==> config.mk <==
export PLATFORM = ihp-sg13g2
export DESIGN_NAME = time_bcd_convert
export DESIGN_NICKNAME = d
export VERILOG_FILES = /design/src/rtl/clock_pkg.sv /design/src/rtl/bcd_dabble6.sv /design/src/rtl/time_bcd_convert.sv
export SDC_FILE = /design/constraint.sdc
export NUM_CORES = 1
export LEC_CHECK = 0
export BUFFER_PORTS_ARGS = -buffer_cell sg13g2_buf_2
export CAP_MARGIN = 10
export CORE_UTILIZATION = 52
export DETAILED_ROUTE_END_ITERATION = 8
export HOLD_SLACK_MARGIN = 0.05
export PLACE_DENSITY = 0.82
export REMOVE_ABC_BUFFERS = 1
export SYNTH_ARGS = -nofsm -noshare
export SYNTH_HDL_FRONTEND = slang
export SYNTH_SLANG_ARGS = --single-unit
==> constraint.sdc <==
create_clock -name clock -period 1 [get_ports clock]
set_clock_uncertainty 0.1 [all_clocks]
set_input_delay 0.1 -clock clock [delete_from_list [all_inputs] [get_ports clock]]
set_output_delay 0.1 -clock clock [all_outputs]
set_load 0.01 [all_outputs]
==> src/rtl/clock_pkg.sv <==
// Shared constants for the minute/second binary-to-BCD converter.
package clock_pkg;

  localparam int unsigned DIGIT_W     = 4;
  localparam int unsigned SHIFT_STEPS = 6;

  localparam logic [DIGIT_W-1:0] BCD_BLANK = 4'hF;

  localparam logic [0:0] StIdle  = 1'b0;
  localparam logic [0:0] StShift = 1'b1;

endpackage

==> src/rtl/bcd_dabble6.sv <==
// Sequential shift-add-3 converter: 6-bit binary into tens/ones digits, one step per enable.
module bcd_dabble6
  import clock_pkg::*;
(
  input  logic               clk_i,
  input  logic               rst_i,
  input  logic               load_i,
  input  logic               step_i,
  input  logic [5:0]         bin_i,
  output logic [DIGIT_W-1:0] tens_next_o,
  output logic [DIGIT_W-1:0] ones_next_o
);

  logic [5:0]         bin_q, bin_d;
  logic [DIGIT_W-1:0] tens_q, tens_d, ones_q, ones_d;
  logic [DIGIT_W-1:0] tens_adj, ones_adj;

  // Outputs are the digits after the current step, so the caller can load them on the final edge.
  always_comb begin
    tens_adj    = (tens_q >= DIGIT_W'(5)) ? tens_q + DIGIT_W'(3) : tens_q;
    ones_adj    = (ones_q >= DIGIT_W'(5)) ? ones_q + DIGIT_W'(3) : ones_q;
    tens_next_o = {tens_adj[DIGIT_W-2:0], ones_adj[DIGIT_W-1]};
    ones_next_o = {ones_adj[DIGIT_W-2:0], bin_q[5]};
  end

  always_comb begin
    bin_d  = bin_q;
    tens_d = tens_q;
    ones_d = ones_q;
    if (load_i) begin
      bin_d  = bin_i;
      tens_d = '0;
      ones_d = '0;
    end else if (step_i) begin
      bin_d  = {bin_q[4:0], 1'b0};
      tens_d = tens_next_o;
      ones_d = ones_next_o;
    end
  end

  always_ff @(posedge clk_i) begin
    if (rst_i) begin
      bin_q  <= '0;
      tens_q <= '0;
      ones_q <= '0;
    end else begin
      bin_q  <= bin_d;
      tens_q <= tens_d;
      ones_q <= ones_d;
    end
  end

endmodule

==> src/rtl/time_bcd_convert.sv <==
// Converts binary minute/second into four BCD display digits over six shift cycles.
module time_bcd_convert
  import clock_pkg::*;
#(
  parameter bit BLANK_LEADING = 1'b0
) (
  input  logic        clock,
  input  logic        reset,
  input  logic [5:0]  minute,
  input  logic [5:0]  second,
  input  logic        start,
  output logic [15:0] bcd,
  output logic        busy,
  output logic        done,
  output logic        err
);

  logic [0:0]         state_q, state_d;
  logic [2:0]         count_q, count_d;
  logic [15:0]        bcd_q, bcd_d;
  logic               done_q, done_d;
  logic               err_q, err_d;
  logic               load, step, last;
  logic [DIGIT_W-1:0] min_tens, min_ones, sec_tens, sec_ones, min_tens_disp;

  assign load = (state_q == StIdle) && start;
  assign step = (state_q == StShift);
  assign last = step && (count_q == 3'(SHIFT_STEPS - 1));

  bcd_dabble6 u_min (
    .clk_i       (clock),
    .rst_i       (reset),
    .load_i      (load),
    .step_i      (step),
    .bin_i       (minute),
    .tens_next_o (min_tens),
    .ones_next_o (min_ones)
  );

  bcd_dabble6 u_sec (
    .clk_i       (clock),
    .rst_i       (reset),
    .load_i      (load),
    .step_i      (step),
    .bin_i       (second),
    .tens_next_o (sec_tens),
    .ones_next_o (sec_ones)
  );

  assign min_tens_disp = (BLANK_LEADING && (min_tens == '0)) ? BCD_BLANK : min_tens;

  always_comb begin
    state_d = state_q;
    count_d = count_q;
    case (state_q)
      StIdle: begin
        if (start) begin
          state_d = StShift;
          count_d = '0;
        end
      end
      StShift: begin
        count_d = count_q + 3'd1;
        if (last) state_d = StIdle;
      end
      default: state_d = StIdle;
    endcase
  end

  // Tens digit of 6 can only come from an out-of-range 60..63 input.
  always_comb begin
    done_d = last;
    bcd_d  = bcd_q;
    err_d  = err_q;
    if (last) begin
      bcd_d = {min_tens_disp, min_ones, sec_tens, sec_ones};
      err_d = (min_tens > DIGIT_W'(5)) || (sec_tens > DIGIT_W'(5));
    end
  end

  always_ff @(posedge clock) begin
    if (reset) begin
      state_q <= StIdle;
      count_q <= '0;
      bcd_q   <= '0;
      done_q  <= 1'b0;
      err_q   <= 1'b0;
    end else begin
      state_q <= state_d;
      count_q <= count_d;
      bcd_q   <= bcd_d;
      done_q  <= done_d;
      err_q   <= err_d;
    end
  end

  assign bcd  = bcd_q;
  assign busy = (state_q == StShift);
  assign done = done_q;
  assign err  = err_q;

endmodule

==> flow_summary.json, run 1 <==
{
  "finalCriticalPeriod_ns": 1.01,
  "root_buffer": "buf_4",
  "routedWlPerCell_um": 19.8,
  "tightest_slew_ns": 0.200,
  "first_iter_violations": 126,
  "slew_violations": 0,
  "syn_area_per_cell_um2": 16.0,
  "relSlewSlack": 0.920,
  "route.metal4.wl_um": 291,
  "holdPathEnd": "u_min.bin_q[5]$_SDFFE_PP0P_",
  "antenna_found_initial": 0,
  "numCtsBuffers": 9,
  "top_layer": "Metal5",
  "grt_use_total": 0.0698,
  "gr-total-overflow": 0,
  "whs_ns": 0.0592,
  "worst_ep_required_time_ns": 0.99,
  "synthDominantCellAreaShare": 0.517,
  "setup_viol_count_final": 4,
  "dieArea_mm2": 0.0170,
  "yosysWarnings": 1,
  "std_cell_rows": 24,
  "rr_worst_depth": 4,
  "cts_tree": "done",
  "numClockSinks": 50,
  "syn-cell-area_mm2": 0.00474,
  "post-dp-hpwl_mm": 6.31,
  "hold_viol_final": 0,
  "critPathArrivalTime_ns": 1.00,
  "synth_cells": 296,
  "synth_cell_types": 27,
  "htree_levels": 3,
  "cts_buffer_depth": 2,
  "grt_max_degree": 9,
  "dp_slack_ns": -0.0467,
  "path_class": "reg -> reg",
  "wl_metal2_mm": 4.88,
  "maxCapViolCount": 0,
  "synth.yosys.seq_area_share": 0.517,
  "diodes": 0,
  "end_kind": "flop",
  "fmax_mhz": 990,
  "cellLeakagePower_nw": 189,
  "drv_fanout": 0,
  "gp_congestion": 0.517,
  "clock_latency_ns": 0.24,
  "ir_drop_mv": 10.3,
  "utilization": 0.711,
  "core_mm2": 0.00862,
  "fillCellCount": 413,
  "metal3WireLength_mm": 3.42,
  "ys_ff_latch": 50,
  "min_path_type": "in -> reg",
  "grt_pass1_vias": 2270,
  "failed_checks": "negative setup slack",
  "cp_max_fo": 6,
  "min_period_over_period": 1.01,
  "clk_pin_slew_ns": 0.05,
  "io_pins": 34,
  "synthTopCellsByArea": "dfrbpq_1 (52%), nor2_1 (8.4%), nor3_1 (5.9%)",
  "status": "finished, violations left",
  "drive_gt1_frac": 0.211,
  "power_mw": 3.91,
  "ant_nets": 0,
  "drc": 0,
  "num_vias": 2270,
  "power_density_mw_per_mm2": 638,
  "first_pass_iters": 4,
  "wl_mm": 8.59,
  "synth_top_area_cell": "dfrbpq_1",
  "area_growth_pct": 29.4,
  "initial_core_util": 0.549,
  "taps": 0,
  "fin_nets": 446,
  "r2r_setup_slack_ns": -0.01,
  "grt_pass1_wl_mm": 13.6,
  "vias_per_cell": 5.22,
  "setup_ws_ns": -0.0102,
  "fp.dieW_um": 130,
  "hold_depth": 3,
  "rsz0062_at_grt": "yes",
  "reg2reg_from": "count_q[1]$_SDFFE_PP0P_",
  "chipHeight_um": 130,
  "numPortBuffers": 33,
  "min_from": "reset",
  "r2r-end": "bcd[9]$_SDFFE_PP0P_",
  "crit_path_start_kind": "flop",
  "fin_tns_setup_ns": -0.0201
}
## how the worst max path moves through the flow
| stage | to | slack, ns | start | cells past startpoint |
|---|---|---|---|---|
| after floorplan | bcd[9]$_SDFFE_PP0P_ | -0.72 | busy$_SDFF_PP0_ | 3 |
| after global placement | bcd[7]$_SDFFE_PP0P_ | 0.001 | count_q[1]$_SDFFE_PP0P_ | 6 |
| after detailed placement | bcd[7]$_SDFFE_PP0P_ | -0.05 | count_q[1]$_SDFFE_PP0P_ | 6 |
| after CTS | err$_SDFFE_PP0P_ | 0.0007 | u_sec.tens_q[0]$_SDFFE_PP0P_ | 4 |
| after global routing | err$_SDFFE_PP0P_ | -0.07 | count_q[1]$_SDFFE_PP0P_ | 4 |
| final | bcd[9]$_SDFFE_PP0P_ | -0.01 | count_q[1]$_SDFFE_PP0P_ | 4 |
## placed cells by master (no fill, tap or decap), types with 4 or more instances in the layout
| cell | count |
|---|---|
| xnor2_1 | 5 |
| a21oi_1 | 21 |
| dfrbpq_1 | 46 |
| o21ai_1 | 12 |
| nor2b_1 | 5 |
| nor3_2 | 10 |
| and2_1 | 8 |
| dfrbpq_2 | 4 |
| buf_2 | 46 |
| nor3_1 | 25 |
| dlygate4sd3_1 | 10 |
| buf_4 | 14 |
| inv_1 | 20 |
| buf_8 | 4 |
| nor2_1 | 48 |
| a22oi_1 | 6 |
| mux2_1 | 15 |
| nor2_2 | 7 |
| nand2_1 | 26 |
| or2_1 | 4 |
| a21o_1 | 4 |
| buf_1 | 30 |
| tiehi | 50 |
## stage by stage
stage,area [µm²],std cells
detailed placement,5580,402
CTS,5960,429
global route,6130,435
floorplan,4900,325
finish,6130,435
global placement,5570,401
## sequential cells by signal, summed over array words and instances, names as in the netlist, 3 cells and up
| register | cells |
|---|---|
| u_min.ones_q | 4 |
| u_min.tens_q | 4 |
| bcd | 16 |
| u_sec.bin_q | 6 |
| u_sec.ones_q | 4 |
| u_min.bin_q | 6 |
| u_sec.tens_q | 4 |
| count_q | 3 |
## per-layer routing
layer,track usage,vias to the layer above
Metal5,0,-
Metal4,0,2
Metal3,0.0990,56
Metal2,0.192,964
Metal1,-,1248
## critical path: stages (launching register included)
cell	delay, ns
dfrbpq_2	0.21
inv_4	0.03
nand4_1	0.20
buf_2	0.18
a221oi_1	0.15
## area by class of cell
type / count / area, µm² / area share
Tie cell: 50 / 363 / 0.0592
Inverter: 15 / 87.1 / 0.0142
Clock buffer: 9 / 131 / 0.0213
Clock inverter: 6 / 32.7 / 0.00533
Sequential cell: 50 / 2460 / 0.401
Multi-Input combinational cell: 210 / 2090 / 0.341
Timing Repair Buffer: 95 / 965 / 0.158
## cell usage after synthesis
library cell,number
a21o_1,4
a21oi_1,23
a21oi_2,1
a221oi_1,2
a22oi_1,6
and2_1,8
and3_1,2
and4_1,1
buf_1,11
buf_2,5
buf_4,3
buf_8,1
dfrbpq_1,50
inv_1,15
mux2_1,15
nand2_1,28
nand2_2,1
nand2b_1,2
nand4_1,1
nor2_1,55
nor2b_1,5
nor3_1,31
nor3_2,4
o21ai_1,12
or2_1,4
tiehi,1
xnor2_1,5
## cell families (layout without fill, tap and decap cells)
group                  count (synthesis)  count (layout)  share of synthesized area
multiplexers                          15              15                     0.0575
other                                  1              50                    0.00153
flip-flops                            50              50                      0.517
XOR/XNOR                               5               5                     0.0153
AO/OA/AOI/OAI                         48              48                      0.101
buffers and inverters                 35             125                     0.0579
AND/OR/NAND/NOR                      142             142                      0.250
## power breakdown
part / internal (mW) / total, mW / switching (mW)
clock network: 0.350 / 0.789 / 0.439
logic: 0.154 / 0.319 / 0.165
registers: 2.77 / 2.80 / 0.0370
total: 3.27 / 3.91 / 0.641
## what timing repair did
action,CTS,global route
hold buffers,9,1
endpoints found under the hold margin,9,1
setup buffers,3,5
pin swaps,3,9
endpoints found under the setup margin,15,24
gates resized for setup,14,25
No activity file was read; power rests on OpenSTA's default activity.
==> run 2: changes to the inputs <==
--- a/config.mk
+++ b/config.mk
@@ -6,8 +6,8 @@
 export NUM_CORES = 1
 export LEC_CHECK = 0
 export BUFFER_PORTS_ARGS = -buffer_cell sg13g2_buf_2
-export CAP_MARGIN = 10
 export CORE_UTILIZATION = 52
+export CTS_BUF_LIST = sg13g2_buf_16
 export DETAILED_ROUTE_END_ITERATION = 8
 export HOLD_SLACK_MARGIN = 0.05
 export PLACE_DENSITY = 0.82
==> constraint.sdc (replaced) <==
create_clock -name clock -period 1 [get_ports clock]
set_clock_uncertainty 0.1 [all_clocks]
set_input_delay 0.25 -clock clock [delete_from_list [all_inputs] [get_ports clock]]
set_output_delay 0.25 -clock clock [all_outputs]
set_load 0.01 [all_outputs]
==> flow_summary.json, run 2 (synthesis gave the netlist of run 1 again) <==
{
  "fillCellCount": 416,
  "htree_levels": 3,
  "vias_per_cell": 5.50,
  "num_vias": 2297,
  "utilization": 0.716,
  "area_growth_pct": 30.3,
  "setup_viol_count_final": 1,
  "chipHeight_um": 130,
  "clk_pin_slew_ns": 0.02,
  "grt_max_degree": 9,
  "core_mm2": 0.00862,
  "power_density_mw_per_mm2": 818,
  "end_kind": "flop",
  "cellLeakagePower_nw": 189,
  "layout_commonest_cell": "nor2_1",
  "numPortBuffers": 33,
  "fin_tns_setup_ns": -0.0342,
  "min_period_over_period": 1.03,
  "ir_drop_mv": 8.33,
  "path_class": "reg -> reg",
  "cts_buffer_depth": 2,
  "ant_nets": 0,
  "dieArea_mm2": 0.0170,
  "rsz0062_at_grt": "yes",
  "clock_latency_ns": 0.16,
  "routedWlPerCell_um": 20.7,
  "drc": 0,
  "drv_fanout": 0,
  "seq_area_mm2": 0.00246,
  "taps": 0,
  "post-dp-hpwl_mm": 6.40,
  "failed_checks": "negative setup slack",
  "status": "finished, violations left",
  "initial_core_util": 0.549,
  "slew_violations": 0,
  "hold_viol_final": 0,
  "min_path_type": "in -> reg",
  "first_iter_violations": 133,
  "drive_gt1_frac": 0.206,
  "grt_pass1_vias": 2327,
  "crit_path_start_kind": "flop",
  "gp_congestion": 0.522,
  "first_pass_iters": 4,
  "finalCriticalPeriod_ns": 1.03,
  "root_buffer": "buf_16",
  "worst_ep_required_time_ns": 0.91,
  "critPathArrivalTime_ns": 0.95,
  "wl_metal2_mm": 4.62,
  "grt_use_total": 0.0701,
  "diodes": 0,
  "cts_tree": "done",
  "io_pins": 34,
  "antenna_found_initial": 0,
  "route.metal4.wl_um": 339,
  "gr-total-overflow": 0,
  "numCtsBuffers": 9,
  "cp_max_fo": 6,
  "std_cell_rows": 24,
  "relSlewSlack": 0.923,
  "fmax_mhz": 967,
  "grt_pass1_wl_mm": 13.8,
  "numClockSinks": 50,
  "layout_common_cells": "nor2_1 (52), tiehi (50), buf_2 (48)",
  "metal3WireLength_mm": 3.70,
  "tightest_slew_ns": 0.193,
  "fin_nets": 429,
  "wl_mm": 8.65,
  "fp.dieW_um": 130,
  "setup_ws_ns": -0.0342,
  "largest_reg_flops": 16,
  "maxCapViolCount": 0,
  "multiInputGateArea_mm2": 0.00209
}
[run 2: cell types whose count changed in the layout (fill, tap and decap cells not counted), sizes merged]
cell and change:
buf -7, dlygate4sd3 -10
[run 2: final timing paths]
check                              startpoint                          end  slack, ns  cells past startpoint
setup / recovery      count_q[1]$_SDFFE_PP0P_             err$_SDFFE_PP0P_      -0.03                      5
hold / removal                      second[0]  u_sec.bin_q[0]$_SDFFE_PP0P_       0.19                      3
setup reg to reg      count_q[1]$_SDFFE_PP0P_             err$_SDFFE_PP0P_      -0.03                      5
hold reg to reg   u_min.bin_q[3]$_SDFFE_PP0P_  u_min.bin_q[4]$_SDFFE_PP0P_       0.20                      2
[run 2: final cells by class]
class | instances | share of cell area
clock buffers | 9 | 0.0662
tie cells | 50 | 0.0588
repair buffers | 78 | 0.120
inverters | 15 | 0.0132
multi-input cells | 210 | 0.338
flip-flops and latches | 50 | 0.398
clock inverters | 6 | 0.00529
[run 2: critical path, cell delays in order (launching register included)]
cell and delay (ns):
dfrbpq_2 0.19, inv_1 0.05, nand4_1 0.16, buf_4 0.14, buf_8 0.08, a221oi_1 0.16
[run 2: metrics by stage]
step | hold slack, ns | area [µm²] | setup WS [ns] | cells | power [mW]
2_1_floorplan | 0.170 | 4900 | -0.725 | 325 | 2.99
3_3_place_gp | 0.185 | 5580 | 0.0285 | 398 | 3.10
3_5_place_dp | 0.189 | 5580 | -0.0111 | 398 | 3.11
4_1_cts | 0.187 | 6040 | 0.00923 | 415 | 5.07
5_1_grt | 0.207 | 6170 | -0.0987 | 418 | 5.19
6_report | 0.194 | 6170 | -0.0342 | 418 | 5.05
[run 2: layer usage]
metal   vias to the layer above  part of all wire  GRT usage
Metal1                     1207                 -          -
Metal2                     1032              0.53      0.187
Metal3                       58              0.43      0.105
Metal4                        0             0.039          0
Metal5                        -                 0          0
[run 2: repair_timing]
action,4_1_cts,5_1_grt
setup buffers,2,4
pin swaps,2,5
hold buffers,0,0
resized for setup,2,22
endpoints found under the setup margin,6,22
[run 2: report_power, final]
| part | internal [mW] | switching (mW) |
|---|---|---|
| clock | 1.33 | 0.613 |
| combinational | 0.129 | 0.161 |
| sequential | 2.78 | 0.0352 |
| total | 4.24 | 0.810 |
